## src/rtl/alu_op_issuer_pkg.sv

```systemverilog
// alu_pkg: aluop encodings, R-type funct codes, issuer states and funct decode for alu_op_issuer.
package alu_pkg;
  localparam int WIDTH = 32;
  localparam int FUNCT_W = 6;
  typedef enum logic [2:0] {
    ALU_ADD  = 3'b000,
    ALU_SUB  = 3'b001,
    ALU_MULT = 3'b010,
    ALU_XOR  = 3'b011,
    ALU_AND  = 3'b100,
    ALU_OR   = 3'b101,
    ALU_SLT  = 3'b110,
    ALU_NOR  = 3'b111
  } aluop_e;
  localparam logic [FUNCT_W-1:0] F_ADD   = 6'h20;
  localparam logic [FUNCT_W-1:0] F_ADDU  = 6'h21;
  localparam logic [FUNCT_W-1:0] F_SUB   = 6'h22;
  localparam logic [FUNCT_W-1:0] F_SUBU  = 6'h23;
  localparam logic [FUNCT_W-1:0] F_MULTU = 6'h19;
  localparam logic [FUNCT_W-1:0] F_XOR   = 6'h26;
  localparam logic [FUNCT_W-1:0] F_AND   = 6'h24;
  localparam logic [FUNCT_W-1:0] F_OR    = 6'h25;
  localparam logic [FUNCT_W-1:0] F_SLT   = 6'h2A;
  localparam logic [FUNCT_W-1:0] F_NOR   = 6'h27;
  typedef enum logic [1:0] {ST_IDLE, ST_EXEC, ST_MULT, ST_RESP} state_e;
  typedef struct packed {
    logic   err;
    aluop_e op;
  } decode_t;
  function automatic decode_t decode(input logic [FUNCT_W-1:0] f);
    decode_t d;
    d.err = 1'b0;
    case (f)
      F_ADD, F_ADDU: d.op = ALU_ADD;
      F_SUB, F_SUBU: d.op = ALU_SUB;
      F_MULTU:       d.op = ALU_MULT;
      F_XOR:         d.op = ALU_XOR;
      F_AND:         d.op = ALU_AND;
      F_OR:          d.op = ALU_OR;
      F_SLT:         d.op = ALU_SLT;
      F_NOR:         d.op = ALU_NOR;
      default: begin
        d.op  = ALU_ADD;
        d.err = 1'b1;
      end
    endcase
    return d;
  endfunction
endpackage

```

## src/rtl/alu_op_issuer_if.sv

```systemverilog
// alu_op_issuer_if: request and response valid/ready channels between a requester (master) and the issuer (slave).
interface alu_op_issuer_if;
  import alu_pkg::*;
  logic               req_valid;
  logic               req_ready;
  logic [FUNCT_W-1:0] req_funct;
  logic [WIDTH-1:0]   req_a;
  logic [WIDTH-1:0]   req_b;
  logic               rsp_valid;
  logic               rsp_ready;
  logic [WIDTH-1:0]   rsp_lo;
  logic [WIDTH-1:0]   rsp_hi;
  logic               rsp_err;
  modport master (
    output req_valid, req_funct, req_a, req_b, rsp_ready,
    input  req_ready, rsp_valid, rsp_lo, rsp_hi, rsp_err
  );
  modport slave (
    input  req_valid, req_funct, req_a, req_b, rsp_ready,
    output req_ready, rsp_valid, rsp_lo, rsp_hi, rsp_err
  );
endinterface

```

## src/rtl/alu_op_issuer_seq_mult32.sv

```systemverilog
// seq_mult32: unsigned 32x32 shift-add multiplier, one step per cycle for 32 cycles.
// product_o is the combinational result of the current step, so it is final while done_o is high.
module seq_mult32
  import alu_pkg::*;
(
  input  logic               clk,
  input  logic               rst_n,
  input  logic               start_i,
  input  logic [WIDTH-1:0]   a_i,
  input  logic [WIDTH-1:0]   b_i,
  output logic               done_o,
  output logic [2*WIDTH-1:0] product_o
);
  logic               busy_q;
  logic [4:0]         cnt_q;
  logic [WIDTH-1:0]   mcand_q;
  logic [2*WIDTH-1:0] p_q, p_d;
  logic [WIDTH:0]     sum;
  // {hi, lo} starts as {0, multiplier}; each step adds the multiplicand to hi on lo[0] and shifts right
  always_comb begin
    sum = {1'b0, p_q[2*WIDTH-1:WIDTH]} + (p_q[0] ? {1'b0, mcand_q} : '0);
    p_d = {sum, p_q[WIDTH-1:1]};
  end
  assign product_o = p_d;
  assign done_o = busy_q && (cnt_q == 5'd31);
  always_ff @(posedge clk or negedge rst_n)
    if (!rst_n) begin
      busy_q  <= 1'b0;
      cnt_q   <= '0;
      mcand_q <= '0;
      p_q     <= '0;
    end else if (start_i) begin
      busy_q  <= 1'b1;
      cnt_q   <= '0;
      mcand_q <= a_i;
      p_q     <= {{WIDTH{1'b0}}, b_i};
    end else if (busy_q) begin
      p_q    <= p_d;
      cnt_q  <= cnt_q + 5'd1;
      busy_q <= !done_o;
    end
endmodule

```

## src/rtl/alu_op_issuer.sv

```systemverilog
// alu_op_issuer: decodes R-type funct, drives an external alu32 from registered operands, runs multu
// on an internal sequential multiplier and returns results over a valid/ready response channel.
module alu_op_issuer
  import alu_pkg::*;
(
  input  logic             clk,
  input  logic             rst_n,
  alu_op_issuer_if.slave   bus,
  output logic [WIDTH-1:0] alu_a_o,
  output logic [WIDTH-1:0] alu_b_o,
  output logic [2:0]       aluop_o,
  input  logic [WIDTH-1:0] alu_result_i
);
  state_e             state_q;
  logic [WIDTH-1:0]   a_q, b_q, lo_q, hi_q;
  aluop_e             op_q;
  logic               err_q;
  decode_t            dec;
  logic               mul_start, mul_done;
  logic [2*WIDTH-1:0] mul_prod;
  assign dec       = decode(bus.req_funct);
  assign mul_start = (state_q == ST_IDLE) && bus.req_valid && !dec.err && (dec.op == ALU_MULT);
  assign bus.req_ready = (state_q == ST_IDLE);
  assign bus.rsp_valid = (state_q == ST_RESP);
  assign bus.rsp_lo    = lo_q;
  assign bus.rsp_hi    = hi_q;
  assign bus.rsp_err   = err_q;
  assign alu_a_o       = a_q;
  assign alu_b_o       = b_q;
  assign aluop_o       = op_q;
  seq_mult32 u_mult (
    .clk       (clk),
    .rst_n     (rst_n),
    .start_i   (mul_start),
    .a_i       (bus.req_a),
    .b_i       (bus.req_b),
    .done_o    (mul_done),
    .product_o (mul_prod)
  );
  // Unsupported functs skip the ALU and leave the operand registers untouched
  always_ff @(posedge clk or negedge rst_n)
    if (!rst_n) begin
      state_q <= ST_IDLE;
      a_q     <= '0;
      b_q     <= '0;
      op_q    <= ALU_ADD;
      lo_q    <= '0;
      hi_q    <= '0;
      err_q   <= 1'b0;
    end else
      case (state_q)
        ST_IDLE: if (bus.req_valid) begin
          err_q <= dec.err;
          if (dec.err) begin
            lo_q    <= '0;
            hi_q    <= '0;
            state_q <= ST_RESP;
          end else begin
            a_q     <= bus.req_a;
            b_q     <= bus.req_b;
            op_q    <= dec.op;
            state_q <= (dec.op == ALU_MULT) ? ST_MULT : ST_EXEC;
          end
        end
        ST_EXEC: begin
          lo_q    <= alu_result_i;
          hi_q    <= '0;
          state_q <= ST_RESP;
        end
        ST_MULT: if (mul_done) begin
          {hi_q, lo_q} <= mul_prod;
          state_q      <= ST_RESP;
        end
        default: if (bus.rsp_ready) state_q <= ST_IDLE;
      endcase
endmodule

```

## src/flat_wrapper.sv

```systemverilog
// flat-port wrapper written by rule: the top's interface ports become plain ports
module alu_op_issuer_flat import alu_pkg::*;
  (clk, rst_n, alu_a_o, alu_b_o, aluop_o, alu_result_i, bus_req_valid, bus_req_funct, bus_req_a, bus_req_b, bus_rsp_ready, bus_req_ready, bus_rsp_valid, bus_rsp_lo, bus_rsp_hi, bus_rsp_err);
  alu_op_issuer_if bus_i ();
  input  logic clk;
  input  logic rst_n;
  output logic [WIDTH-1:0] alu_a_o;
  output logic [WIDTH-1:0] alu_b_o;
  output logic [2:0] aluop_o;
  input  logic [WIDTH-1:0] alu_result_i;
  input wire logic [$bits(bus_i.req_valid)-1:0] bus_req_valid;
  input wire logic [$bits(bus_i.req_funct)-1:0] bus_req_funct;
  input wire logic [$bits(bus_i.req_a)-1:0] bus_req_a;
  input wire logic [$bits(bus_i.req_b)-1:0] bus_req_b;
  input wire logic [$bits(bus_i.rsp_ready)-1:0] bus_rsp_ready;
  output wire logic [$bits(bus_i.req_ready)-1:0] bus_req_ready;
  output wire logic [$bits(bus_i.rsp_valid)-1:0] bus_rsp_valid;
  output wire logic [$bits(bus_i.rsp_lo)-1:0] bus_rsp_lo;
  output wire logic [$bits(bus_i.rsp_hi)-1:0] bus_rsp_hi;
  output wire logic [$bits(bus_i.rsp_err)-1:0] bus_rsp_err;
  assign bus_i.req_valid = bus_req_valid;
  assign bus_i.req_funct = bus_req_funct;
  assign bus_i.req_a = bus_req_a;
  assign bus_i.req_b = bus_req_b;
  assign bus_i.rsp_ready = bus_rsp_ready;
  assign bus_req_ready = bus_i.req_ready;
  assign bus_rsp_valid = bus_i.rsp_valid;
  assign bus_rsp_lo = bus_i.rsp_lo;
  assign bus_rsp_hi = bus_i.rsp_hi;
  assign bus_rsp_err = bus_i.rsp_err;
  alu_op_issuer u_core (.clk(clk), .rst_n(rst_n), .bus(bus_i), .alu_a_o(alu_a_o), .alu_b_o(alu_b_o), .aluop_o(aluop_o), .alu_result_i(alu_result_i));
endmodule
```

## config.mk

```make
export PLATFORM = ihp-sg13g2
export DESIGN_NAME = alu_op_issuer_flat
export DESIGN_NICKNAME = d
export VERILOG_FILES = /design/src/rtl/alu_op_issuer_pkg.sv /design/src/rtl/alu_op_issuer_if.sv /design/src/rtl/alu_op_issuer_seq_mult32.sv /design/src/rtl/alu_op_issuer.sv /design/src/flat_wrapper.sv
export SDC_FILE = /design/constraint.sdc
export NUM_CORES = 1
export LEC_CHECK = 0
export BUFFER_PORTS_ARGS = -buffer_cell sg13g2_buf_2
export CELL_PAD_IN_SITES_DETAIL_PLACEMENT = 0
export CELL_PAD_IN_SITES_GLOBAL_PLACEMENT = 2
export CORE_MARGIN = 22
export CORE_UTILIZATION = 38
export DETAILED_ROUTE_END_ITERATION = 7
export PLACE_DENSITY = 0.91
export SYNTH_ARGS = -nofsm -noshare
export SYNTH_HDL_FRONTEND = slang
export SYNTH_SLANG_ARGS = --single-unit
```

## constraint.sdc

```tcl
create_clock -name clk -period 2.4 [get_ports clk]
set_clock_uncertainty 0.2 [all_clocks]
set_input_delay 0.36 -clock clk [delete_from_list [all_inputs] [get_ports clk]]
set_output_delay 0.36 -clock clk [all_outputs]
set_load 0.05 [all_outputs]
```

### After elaboration in Yosys (flattened, before gate mapping)

Index checks and enable logic that the tools add are counted.

| word-level totals | value |
|---|---|
| bits in registers | 236 |
| output and inout port bits | 134 |
| word-level logic and storage cells | 67 |

| operators by class | value |
|---|---|
| add/sub/neg operators | 2 |
| eq/ne operators | 18 |
| mux-type cells | 21 |
| reduce and logical (&&, ||, !) cells | 15 |

Operators by type and width:

| cell | count |
|---|---|
| one-hot mux 32 bit (3 select lines) | 2 |
| two-way mux 32 bit | 5 |
| two-way mux 64 bit | 2 |
| == test 6 bit (second input constant) | 9 |
| adder 32 x 33 -> 33 bit | 1 |
| one-hot mux 3 bit (7 select lines) | 1 |
| two-way mux 2 bit | 5 |
| two-way mux 5 bit | 2 |
| OR reduction 10 bit | 1 |
| == test 6 x 5 -> 1 bit (second input constant) | 1 |
| != test 2 bit (second input constant) | 3 |
| one-hot mux 2 bit (3 select lines) | 1 |
| AND reduction 3 bit | 2 |
| adder 5 x 1 -> 5 bit (second input constant) | 1 |
| == test 5 bit (second input constant) | 1 |
| == test 2 bit (second input constant) | 2 |
| logical AND 1 bit | 4 |
| AND reduction 4 bit | 1 |
| nonzero test 4 bit | 1 |
| == test 3 x 2 -> 1 bit (second input constant) | 1 |
| two-way mux 1 bit | 3 |
| nonzero test 3 bit | 1 |
| == test 2 x 1 -> 1 bit (second input constant) | 1 |
| logical NOT 2 bit | 1 |
| 4 further kinds | 4 |

### Longest topological paths before layout

Gate-level depths: netlist (run 1).

| depth | value |
|---|---|
| depth in word-level cells | 8 |
| mapped depth | 15 |
| gate-level depth less buffers | 11 |

### By module

Synthesis (run 1) repeated with hierarchy kept, for this count alone.

| second synthesis, totals | value |
|---|---|
| cells, all modules | 1521 |
| area, all modules | 24902.5 µm² |

By module, submodules not included:

| module | instances | cells each | area each (µm²) | sequential area each (µm²) |
|---|---|---|---|---|
| seq_mult32 | 1 | 1051 | 14441.9 | 4996.9 |
| alu_op_issuer | 1 | 470 | 10460.6 | 6564.5 |

### Least setup slack after synthesis (run 1)

Ideal clock, no wire load.

| timing | value |
|---|---|
| path type | reg2reg |
| from | register u_core.state_q[1] |
| to | register u_core.u_mult.mcand_q[21] |
| setup time | 0.122 ns |
| arrival | 1.695 ns |
| required time | 2.078 ns |
| setup slack | 0.383 ns |
| stages on the path, launching flop included | 11 |
| buffers on the path | 5 |
| clock period less this slack | 2.017 ns |
| path through | dfrbpq_1 > buf_1 > nor2_1 > nand2_1 > nor2_1 > buf_1 > and2_1 > buf_1 > buf_1 > buf_1 > mux2_1 |

| between the ends | value |
|---|---|
| word-level cells in the longest chain between the ends | 4 |

RTL lines:

| item | RTL line | text |
|---|---|---|
| from (decl) | alu_op_issuer.sv:14 | `state_e state_q;` |
| from (signal assigned) | alu_op_issuer.sv:62 | `state_q <= (dec.op == ALU_MULT) ? ST_MULT : ST_EXEC;` |
| logical NOT 2 bit | -- |  |
| named net bus_req_ready | flat_wrapper.sv:16 | `output wire logic [$bits(bus_i.req_ready)-1:0] bus_req_ready;` |
| logical AND 1 bit (3 in a row) | alu_op_issuer.sv:22 | `assign mul_start = (state_q == ST_IDLE) && bus.req_valid && !dec.err && (dec.op == ALU_MULT);` |
| to (signal assigned) | alu_op_issuer_seq_mult32.sv:35 | `mcand_q <= a_i;` |
| to (decl) | alu_op_issuer_seq_mult32.sv:16 | `logic [WIDTH-1:0] mcand_q;` |

The timed path passes the listed nets, and every way through them passes these cells.
A chain may end at the register's enable or synchronous reset.

### Worst setup path in the final report (run 1)

| timing | value |
|---|---|
| from | register u_core.u_mult.p_q[0] |
| to | register u_core.hi_q[18] (netlist: u_core.bus.rsp_hi[18]) |

| between the ends | value |
|---|---|
| word-level cells in the longest chain between the ends | 4 |

RTL lines:

| item | RTL line | text |
|---|---|---|
| from (decl) | alu_op_issuer_seq_mult32.sv:17 | `logic [2*WIDTH-1:0] p_q, p_d;` |
| from (signal assigned) | alu_op_issuer_seq_mult32.sv:36 | `p_q <= {{WIDTH{1'b0}}, b_i};` |
| from (signal assigned) | alu_op_issuer_seq_mult32.sv:38 | `p_q <= p_d;` |
| two-way mux 32 bit | alu_op_issuer_seq_mult32.sv:21 | `sum = {1'b0, p_q[2*WIDTH-1:WIDTH]} + (p_q[0] ? {1'b0, mcand_q} : '0);` |
| adder 32 x 33 -> 33 bit | alu_op_issuer_seq_mult32.sv:21 |  |
| two-way mux 32 bit | alu_op_issuer.sv:70 | `ST_MULT: if (mul_done) begin` |
| one-hot mux 32 bit (3 select lines) | alu_op_issuer.sv:51 | `case (state_q)` |
| to (signal assigned) | alu_op_issuer.sv:71 | `{hi_q, lo_q} <= mul_prod;` |
| to (decl) | alu_op_issuer.sv:15 | `logic [WIDTH-1:0] a_q, b_q, lo_q, hi_q;` |

Every way passes these cells. The select of a mux whose other input is x is not followed.

==> impl_metrics.json, run 1 <==
{
  "num-nets-final": 1907,
  "synth_seq_cells": 236,
  "track_usage": 0.0815,
  "synth_area_um2": 23500,
  "finalCritPeriodShare": 0.959,
  "grt_pass1_wl_um": 82000,
  "whs_ns": 0.0345,
  "design_area_um2": 27900,
  "ir_drop_v": 0.0194,
  "drt_wl_total_um": 54500,
  "cts.htree.levels": 3,
  "worstSetupStartpointType": "flip-flop",
  "post-place-ws_ns": 0.00894,
  "stdcell_count": 1802,
  "antenna_left": 0,
  "tapCellCount": 0,
  "hold_start": "bus_req_b[31]",
  "cp_max_fo": 8,
  "finalHoldViolations": 0,
  "die_h_um": 293,
  "synth_area_leaders": "dfrbpq_1 (49%), mux2_1 (7.2%), o21ai_1 (7.1%)",
  "path_class": "flip-flop to flip-flop",
  "fp.coreArea_um2": 61100,
  "grt_max_degree": 9,
  "leakage_nw": 2240,
  "placed_cell_area_um2": 26000,
  "syn-num-nets": 1531,
  "finalSetupTns_ns": 0,
  "fmax_mhz": 435,
  "ys.warnings.count": 1,
  "syn_inst": 1425,
  "die_area_um2": 85800,
  "clock-sinks": 236,
  "synthDominantCellAreaShare": 0.491,
  "final-max-slew-violation-count": 0,
  "vias": 11200,
  "maxCapViolCount": 0,
  "endpoint_kind": "flip-flop",
  "first_global_vias": 11700,
  "cp.required_ns": 2.38,
  "numCtsBuffers": 39,
  "fanout_violations": 0,
  "synth.most_common_cell": "dfrbpq_1",
  "synth_seq_area_share": 0.491,
  "critPathLaunch": "u_core.u_mult.p_q[0]$_DFFE_PN0P_",
  "num_antenna_cells": 0,
  "antenna_found_initial": 0,
  "drive_gt1_frac": 0.187,
  "cp_data_arrival_time_ns": 2.28,
  "cts-root-buf": "buf_8",
  "gp_congestion": 0.578,
  "power.total_mw": 13.2,
  "via_per_inst": 6.21,
  "rows": 65,
  "wire_per_inst_um": 30.3,
  "fin_util": 0.457,
  "yosys.area.top_type": "dfrbpq_1",
  "worstReg2RegStart": "u_core.u_mult.p_q[0]$_DFFE_PN0P_",
  "area_growth_pct": 18.6,
  "gr-total-overflow": 0,
  "fin_ws_ns": 0.0993,
  "setup_viol": 0,
  "path_clk_slew_ns": 0.03,
  "synth_top_flop_cell": "dfrbpq_1",
  "route.metal4.wl_um": 1270,
  "synth_commonest_cells": "dfrbpq_1 (236), o21ai_1 (185), nand2_1 (183)",
  "drc": 0,
  "relSlewSlack": 0.871,
  "metal2Wirelength_um": 27200,
  "rrSetupSlack_ns": 0.1,
  "clock_latency_ns": 0.30,
  "dr_wl_metal3_um": 26100,
  "die_x_um": 293,
  "hold_class": "input port to flip-flop",
  "cts_tree": "done",
  "synth_cell_type_count": 37,
  "dpl.hpwl_um": 43200,
  "power_density_nw_per_um2": 472,
  "syn_avg_cell_area_um2": 16.5,
  "start_util": 0.385,
  "fillers": 3653,
  "min_period_ns": 2.30,
  "drtPass1Iterations": 4,
  "tightest_slew_ns": 0.322,
  "dpl.cell_count": 1732,
  "ios": 240,
  "status": "completed",
  "port_buffers": 239,
  "clockBufferDepth": 3,
  "drt-initial-drc-count": 480
}
## state kept, by name, summed over array words and instances, names as in the netlist
signal	cells
u_core.alu_a_o	32
u_core.alu_b_o	32
u_core.aluop_o	3
u_core.bus.rsp_err	1
u_core.bus.rsp_hi	32
u_core.bus.rsp_lo	32
u_core.state_q	2
u_core.u_mult.busy_q	1
u_core.u_mult.cnt_q	5
u_core.u_mult.mcand_q	32
u_core.u_mult.p_q	64
## cells in the final DEF (no fill, tap or decap), types with 5 or more instances in the layout
master / Yosys / final
a22oi_1: 56 / 56
and3_1: 5 / 5
nand3_1: 41 / 41
xnor2_1: 38 / 38
buf_1: 95 / 191
nor2b_1: 19 / 19
nand4_1: 8 / 8
o21ai_1: 185 / 185
and4_1: 5 / 5
mux2_1: 94 / 94
nor2_1: 84 / 84
buf_8: 13 / 12
a21o_1: 18 / 18
nand2_1: 183 / 183
nand2b_1: 12 / 12
a21oi_1: 92 / 89
buf_2: 16 / 272
inv_1: 37 / 37
and2_1: 59 / 59
nor3_1: 20 / 20
a21oi_2: 2 / 5
nor4_1: 7 / 5
or2_1: 9 / 9
dfrbpq_1: 236 / 234
buf_16: 1 / 32
a221oi_1: 35 / 35
xor2_1: 26 / 26
## worst max-delay path, stage by stage, from the launching register on
cell      delay [ns]
dfrbpq_2        0.20
buf_8           0.09
buf_2           0.10
o21ai_1         0.09
a221oi_1        0.19
a21oi_2         0.09
a221oi_1        0.20
a21oi_2         0.16
buf_1           0.11
a22oi_1         0.09
nor3_2          0.07
o21ai_1         0.13
a221oi_1        0.16
nor4_1          0.18
nand3b_1        0.11
## area by class of cell
class,count,area (um2),area share
Timing Repair Buffer,471,4000,0.143
Clock inverter,1,10.9,0.000390
Multi-Input combinational cell,1015,10500,0.375
Sequential cell,236,11600,0.414
Inverter,38,209,0.00747
Clock buffer,41,1660,0.0596
## where the power goes
group	switching (mW)	internal, mW
Combinational	2.16	1.05
Clock	1.20	2.21
Sequential	0.294	6.26
Total	3.65	9.53
## layer usage
| layer | vias up | global-route usage | share of wire |
|---|---|---|---|
| Metal1 | 5870 | - | - |
| Metal2 | 5124 | 0.190 | 0.50 |
| Metal3 | 194 | 0.140 | 0.48 |
| Metal4 | 0 | 0.00106 | 0.023 |
| Metal5 | - | 0 | 0 |
## kinds of logic (layout without fill, tap and decap cells)
kind of cell,after synthesis,in the layout,share of synthesized area
flip-flops,236,236,0.491
multiplexers,94,94,0.0724
AND/OR/NAND/NOR,469,469,0.166
AO/OA/AOI/OAI,388,388,0.165
XOR/XNOR,64,64,0.0395
buffers and inverters,174,551,0.0660
## worst paths after layout
check / to / cells past startpoint
hold / removal: u_core.u_mult.p_q[31]$_DFFE_PN0P_ / 3
min in group asynchronous: u_core.u_mult.p_q[47]$_DFFE_PN0P_ / 2
hold reg to reg: u_core.bus.rsp_lo[17]$_DFFE_PN0P_ / 2
max in group asynchronous: u_core.bus.rsp_hi[26]$_DFFE_PN0P_ / 4
setup reg to reg: u_core.bus.rsp_hi[18]$_DFFE_PN0P_ / 14
setup / recovery: u_core.bus.rsp_hi[18]$_DFFE_PN0P_ / 14
## what timing repair did
item / 4_1_cts / 5_1_grt
setup buffers: 3 / 24
pin swaps: 1 / 22
resized for setup: 0 / 7
endpoints found under the setup margin: 4 / 21
hold buffers: 1 / 0
hold endpoints to repair: 1 / 0
No activity file was read; power rests on OpenSTA's default activity.
==> run 2: changes to the inputs <==
--- a/config.mk
+++ b/config.mk
@@ -8,6 +8,7 @@
 export BUFFER_PORTS_ARGS = -buffer_cell sg13g2_buf_2
 export CELL_PAD_IN_SITES_DETAIL_PLACEMENT = 0
 export CELL_PAD_IN_SITES_GLOBAL_PLACEMENT = 2
+export CORE_ASPECT_RATIO = 1.4
 export CORE_MARGIN = 22
 export CORE_UTILIZATION = 38
 export DETAILED_ROUTE_END_ITERATION = 7
==> run 2 against run 1 <==
Cell area rose by 1.4%; final cell count increased by 0.39%; via count up 1.0%; count of clock-buffer cells in the layout stayed put; critical path type unchanged; clock power rose by 8.8%.
==> impl_metrics.json, run 2 (same netlist as run 1, synthesis figures left out) <==
{
  "fanout_violations": 0,
  "num_antenna_cells": 0,
  "finalHoldViolations": 0,
  "fmax_mhz": 435,
  "drive_gt1_frac": 0.186,
  "tapCellCount": 0,
  "stdcell_count": 1809,
  "route.metal4.wl_um": 1360,
  "metal2Wirelength_um": 30600,
  "wire_per_inst_um": 30.8,
  "setup_viol": 0,
  "rsz0062_at_grt": "yes",
  "finalCritPeriodShare": 0.957,
  "finalSetupTns_ns": 0,
  "endpoint_kind": "flip-flop",
  "power_density_nw_per_um2": 478,
  "antenna_left": 0,
  "drc": 0,
  "start_util": 0.385,
  "p_sw_mw": 3.70,
  "ios": 240,
  "drt-initial-drc-count": 665,
  "cts.htree.levels": 3,
  "gr-total-overflow": 0,
  "cp.required_ns": 2.34,
  "fin_util": 0.462,
  "first_global_vias": 11500,
  "hold_class": "input port to flip-flop",
  "clock_latency_ns": 0.26,
  "leakage_nw": 2230,
  "cp_data_arrival_time_ns": 2.23,
  "regMostFlops": "u_core.u_mult.p_q",
  "grt_max_degree": 9,
  "cp_max_fo": 8,
  "gp_congestion": 0.564,
  "die_x_um": 254,
  "track_usage": 0.0832,
  "multiInputGateArea_um2": 10500,
  "worstSetupStartpointType": "flip-flop",
  "clock-sinks": 236,
  "dpl.cell_count": 1744,
  "antenna_found_initial": 0,
  "die_area_um2": 86100,
  "ir_drop_v": 0.00772,
  "clockBufferDepth": 3,
  "area_growth_pct": 20.2,
  "path_clk_slew_ns": 0.03,
  "status": "completed",
  "dpl.hpwl_um": 44300,
  "layout_commonest_cell": "buf_2",
  "cts_tree": "done",
  "intPower_mw": 9.83,
  "switching_share": 0.273,
  "drtPass1Iterations": 5,
  "tightest_slew_ns": 0.454,
  "via_per_inst": 6.25,
  "vias": 11300,
  "path_class": "flip-flop to flip-flop",
  "min_period_ns": 2.30,
  "relSlewSlack": 0.819,
  "die_h_um": 339,
  "num-nets-final": 1914,
  "numCtsBuffers": 39,
  "final-max-slew-violation-count": 0,
  "comb_power_share": 0.240,
  "fillers": 3632,
  "fp.coreArea_um2": 61200,
  "maxCapViolCount": 0,
  "mostFrequentLayoutCells": "buf_2 (256), dfrbpq_1 (235), buf_1 (205), o21ai_1 (185), nand2_1 (180)",
  "cts-root-buf": "buf_16",
  "power_frac_seq": 0.485,
  "port_buffers": 239,
  "power.total_mw": 13.5,
  "grt_pass1_wl_um": 83100,
  "seqCellArea_um2": 11600,
  "drt_wl_total_um": 55700,
  "dr_wl_metal3_um": 23700,
  "rows": 77,
  "largest_reg_flops": 64,
  "clkPwrFrac": 0.275
}
-- run 2: through the flow --
stage                     setup slack [ns]  area [um2]  hold WS (ns)
after detailed placement            0.0258       26100        0.0749
after global placement              0.0576       26100        0.0707
final                                0.103       28300        0.0737
after floorplan                      0.383       23500         0.101
after CTS                           0.0236       28000        0.0262
after global routing               -0.0219       28300        0.0200
-- run 2: critical path: stages (launching register included) --
cell	delay (ns)
dfrbpq_2	0.19
buf_8	0.08
buf_8	0.08
inv_2	0.04
nor4_1	0.22
a22oi_1	0.14
a221oi_1	0.21
a21oi_2	0.16
buf_2	0.12
a22oi_1	0.10
nor3_2	0.06
o21ai_1	0.12
a221oi_1	0.09
buf_2	0.12
nor4_2	0.14
nand3b_1	0.09
-- run 2: power by group through the flow --
stage	Sequential (mW)	Combinational, mW	Clock [mW]
after floorplan	7.64	1.07	0
after global placement	6.57	3.21	0
after detailed placement	6.58	3.25	0
after CTS	6.56	3.25	3.76
after global routing	6.62	3.47	3.90
final	6.56	3.24	3.72
-- run 2: worst paths after layout --
kind,startpoint,to,slack [ns],depth (start not counted)
min reg2reg,u_core.bus.rsp_hi[9]$_DFFE_PN0P_,u_core.bus.rsp_hi[9]$_DFFE_PN0P_,0.08,2
max in group asynchronous,rst_n,u_core.bus.rsp_lo[9]$_DFFE_PN0P_,1.20,4
min,bus_req_b[5],u_core.u_mult.p_q[5]$_DFFE_PN0P_,0.07,3
min in group asynchronous,rst_n,u_core.alu_b_o[28]$_DFFE_PN0P_,0.14,1
max,u_core.u_mult.p_q[0]$_DFFE_PN0P_,u_core.bus.rsp_hi[18]$_DFFE_PN0P_,0.10,15
max reg2reg,u_core.u_mult.p_q[0]$_DFFE_PN0P_,u_core.bus.rsp_hi[18]$_DFFE_PN0P_,0.10,15
-- run 2: what timing repair did --
item / CTS / global route
resized for setup: 0 / 19
hold buffers: 0 / 0
setup buffers: 0 / 23
setup endpoints to repair: 0 / 18
-- run 2: layout make-up --
cell class                      instances  area share
Clock inverter                          1    0.000385
Timing Repair Buffer                  478       0.147
Multi-Input combinational cell       1015       0.371
Clock buffer                           41      0.0657
Inverter                               38     0.00737
Sequential cell                       236       0.409
-- run 2: layer usage --
metal | vias up | part of all wire | track usage
Metal5 | - | 0.000036 | 0
Metal4 | 2 | 0.024 | 0.000600
Metal3 | 226 | 0.43 | 0.126
Metal2 | 5176 | 0.55 | 0.215
Metal1 | 5896 | - | -
==> run 3: changes to the inputs <==
--- a/config.mk
+++ b/config.mk
@@ -5,12 +5,13 @@
 export SDC_FILE = /design/constraint.sdc
 export NUM_CORES = 1
 export LEC_CHECK = 0
+export ABC_AREA = 1
 export BUFFER_PORTS_ARGS = -buffer_cell sg13g2_buf_2
 export CELL_PAD_IN_SITES_DETAIL_PLACEMENT = 0
 export CELL_PAD_IN_SITES_GLOBAL_PLACEMENT = 2
 export CORE_ASPECT_RATIO = 1.4
 export CORE_MARGIN = 22
-export CORE_UTILIZATION = 38
+export CORE_UTILIZATION = 37
 export DETAILED_ROUTE_END_ITERATION = 7
 export PLACE_DENSITY = 0.91
 export SYNTH_ARGS = -nofsm -noshare
==> run 3 against run 2 <==
The run now ends with setup timing unresolved; via count decreased by 16%; critical path depth rose by 16; combinational power increased by 23%; synthesized cell count decreased by 17%; final cell count shrank 8.3%; wire length shrank 15%; worst setup slack got worse by 0.34 ns; core utilization is 1.8 points higher; area after synthesis fell by 14%; highest routed layer is now Metal4; worst hold slack worse by 0.034 ns.
==> impl_metrics.json, run 3 <==
{
  "status": "finished, violations left",
  "violations": "setup timing",
  "power_density_nw_per_um2": 552,
  "largest_reg_flops": 64,
  "worstReg2RegStart": "u_core.u_mult.p_q[0]$_DFFE_PN0P_",
  "via_per_inst": 5.70,
  "synth_area_leaders": "dfrbpq_1 (57%), nand2_1 (7.2%), o21ai_1 (6.8%)",
  "synth_cell_type_count": 27,
  "cts.htree.levels": 3,
  "synth_area_um2": 20100,
  "synth_top_flop_cell": "dfrbpq_1",
  "ir_drop_v": 0.00816,
  "whs_ns": 0.0401,
  "antenna_left": 0,
  "synth_commonest_cells": "dfrbpq_1 (236), nand2_1 (200), o21ai_1 (150)",
  "tightest_slew_ns": 0.320,
  "rsz0062_at_grt": "yes",
  "layout_commonest_cell": "buf_2",
  "syn_inst": 1178,
  "finalCritPeriodShare": 1.10,
  "maxCapViolCount": 0,
  "worstSetupStartpointType": "flip-flop",
  "endpoint_kind": "flip-flop",
  "leakage_nw": 1900,
  "clockBufferDepth": 3,
  "num-nets-final": 1764,
  "post-place-ws_ns": -0.219,
  "ys.warnings.count": 1,
  "cpMaxStageDelayCell": "dfrbpq_2",
  "finalHoldViolations": 0,
  "max_stage_delay_ns": 0.20,
  "cp_data_arrival_time_ns": 2.61,
  "grt_max_degree": 9,
  "drive_gt1_frac": 0.227,
  "power.total_mw": 14.2,
  "antenna_found_initial": 0,
  "drc": 0,
  "ios": 240,
  "cp-endpoint": "u_core.u_mult.p_q[57]$_DFFE_PN0P_",
  "cp.required_ns": 2.37,
  "gp_congestion": 0.565,
  "syn-num-nets": 1284,
  "regMostFlops": "u_core.u_mult.p_q",
  "mostFrequentLayoutCells": "buf_2 (264), dfrbpq_1 (235), buf_1 (217), nand2_1 (186), o21ai_1 (150)",
  "rr_worst_depth": 31,
  "clock-sinks": 236,
  "drtPass1Iterations": 4,
  "cts-root-buf": "buf_8",
  "rrSetupSlack_ns": -0.24,
  "critPathLaunch": "u_core.u_mult.p_q[0]$_DFFE_PN0P_",
  "die_h_um": 320,
  "synth_seq_area_share": 0.574,
  "synth_seq_cells": 236,
  "dpl.hpwl_um": 38200,
  "first_global_vias": 10100,
  "hold_class": "input port to flip-flop",
  "port_buffers": 239,
  "fanout_violations": 0,
  "rows": 72,
  "gr-total-overflow": 0,
  "start_util": 0.376,
  "vias": 9461,
  "path_clk_slew_ns": 0.03,
  "finalSetupTns_ns": -3.90,
  "grt_pass1_wl_um": 72300,
  "num_antenna_cells": 0,
  "cp_max_fo": 5,
  "fillers": 3158,
  "relSlewSlack": 0.873,
  "fin_ws_ns": -0.238,
  "tapCellCount": 0,
  "synth.most_common_cell": "dfrbpq_1",
  "die_area_um2": 77200,
  "worst-path-stages": 31,
  "wire_per_inst_um": 28.6,
  "critPathBufInv": 3,
  "cts_tree": "done",
  "final-max-slew-violation-count": 0,
  "setup_viol": 24,
  "path_class": "flip-flop to flip-flop",
  "clock_latency_ns": 0.30,
  "drt-initial-drc-count": 399,
  "min_period_ns": 2.64,
  "die_x_um": 241,
  "track_usage": 0.0814,
  "fp.coreArea_um2": 53600,
  "drt_wl_total_um": 47500,
  "path_delay_family": "simple AND/OR/NAND/NOR gates",
  "crit_top_cell": "nand2_2",
  "r2r-end": "u_core.u_mult.p_q[57]$_DFFE_PN0P_",
  "fmax_mhz": 379,
  "synthDominantCellAreaShare": 0.574,
  "numCtsBuffers": 39,
  "area_growth_pct": 27.7,
  "syn_avg_cell_area_um2": 17.1,
  "yosys.area.top_type": "dfrbpq_1"
}
[run 3: cell count changes in the layout (fill, tap and decap cells not counted), sizes merged, moves of 16 or more]
| cell | change |
|---|---|
| inv | +97 |
| and2 | -57 |
| nand2 | +51 |
| a21oi | -49 |
| o21ai | -35 |
| a221oi | -32 |
| mux2 | -22 |
| nor2 | -22 |
| xnor2 | -20 |
| buf | +18 |
| xor2 | -16 |
[run 3: worst min path at each step]
stage / startpoint / end / slack, ns / cells past startpoint
floorplan: u_core.u_mult.p_q[34]$_DFFE_PN0P_ / u_core.u_mult.p_q[34]$_DFFE_PN0P_ / 0.07 / 2
detailed placement: u_core.bus.rsp_err$_DFFE_PN0P_ / u_core.bus.rsp_err$_DFFE_PN0P_ / 0.08 / 2
finish: bus_req_a[17] / u_core.u_mult.mcand_q[17]$_DFFE_PN0P_ / 0.04 / 3
CTS: bus_req_a[17] / u_core.u_mult.mcand_q[17]$_DFFE_PN0P_ / 0.00008 / 3
global route: bus_req_a[24] / u_core.u_mult.mcand_q[24]$_DFFE_PN0P_ / 0.008 / 3
global placement: u_core.bus.rsp_err$_DFFE_PN0P_ / u_core.bus.rsp_err$_DFFE_PN0P_ / 0.08 / 2
[run 3: cells by family (layout without fill, tap and decap cells)]
| family | Yosys count | count (layout) | share of synthesized area |
|---|---|---|---|
| AOI/OAI and AO/OA | 252 | 252 | 0.120 |
| xor gates and xnor gates | 28 | 28 | 0.0202 |
| buffers and inverters | 194 | 675 | 0.0607 |
| DFF | 236 | 236 | 0.574 |
| muxes | 72 | 72 | 0.0649 |
| and+or+nand+nor | 396 | 396 | 0.160 |
[run 3: area by class of cell]
class	instances	area [um2]	area share
Clock buffer	41	1660	0.0647
Clock inverter	1	10.9	0.000423
Inverter	135	738	0.0287
Multi-Input combinational cell	748	7420	0.289
Sequential cell	236	11600	0.450
Timing Repair Buffer	498	4310	0.168
[run 3: worst reg2reg max path, delay by kind of cell (launching register included)]
family / cells / stage delay (ns)
simple gates: 22 / 1.27
flops: 1 / 0.20
buf+inv: 3 / 0.22
compound gates: 5 / 0.55
xor+xnor: 1 / 0.10
[run 3: stage by stage]
step | util | cells | instance area [um2]
finish | 0.480 | 1659 | 25700
global route | 0.480 | 1659 | 25700
CTS | 0.478 | 1655 | 25600
detailed placement | 0.439 | 1568 | 23500
global placement | 0.439 | 1567 | 23500
floorplan | - | 1178 | 20100
[run 3: what timing repair did]
action	CTS	global route
hold buffers	1	1
hold endpoints to repair	1	1
resized for setup	13	17
setup endpoints to repair	20	53
pin swaps	11	20
setup buffers	45	18
[run 3: metal layers]
metal	global-route usage	part of all wire	wire, um	vias to the layer above
Metal1	-	-	-	5051
Metal2	0.200	0.53	25100	4277
Metal3	0.132	0.45	21500	133
Metal4	0	0.018	844	0
Metal5	0	0	0	-
[run 3: power by group]
group          total (mW)  switching [mW]  internal (mW)
clock                3.38            1.16           2.21
sequential           6.81           0.307           6.51
combinational        4.00            2.75           1.25
total                14.2            4.22           9.97
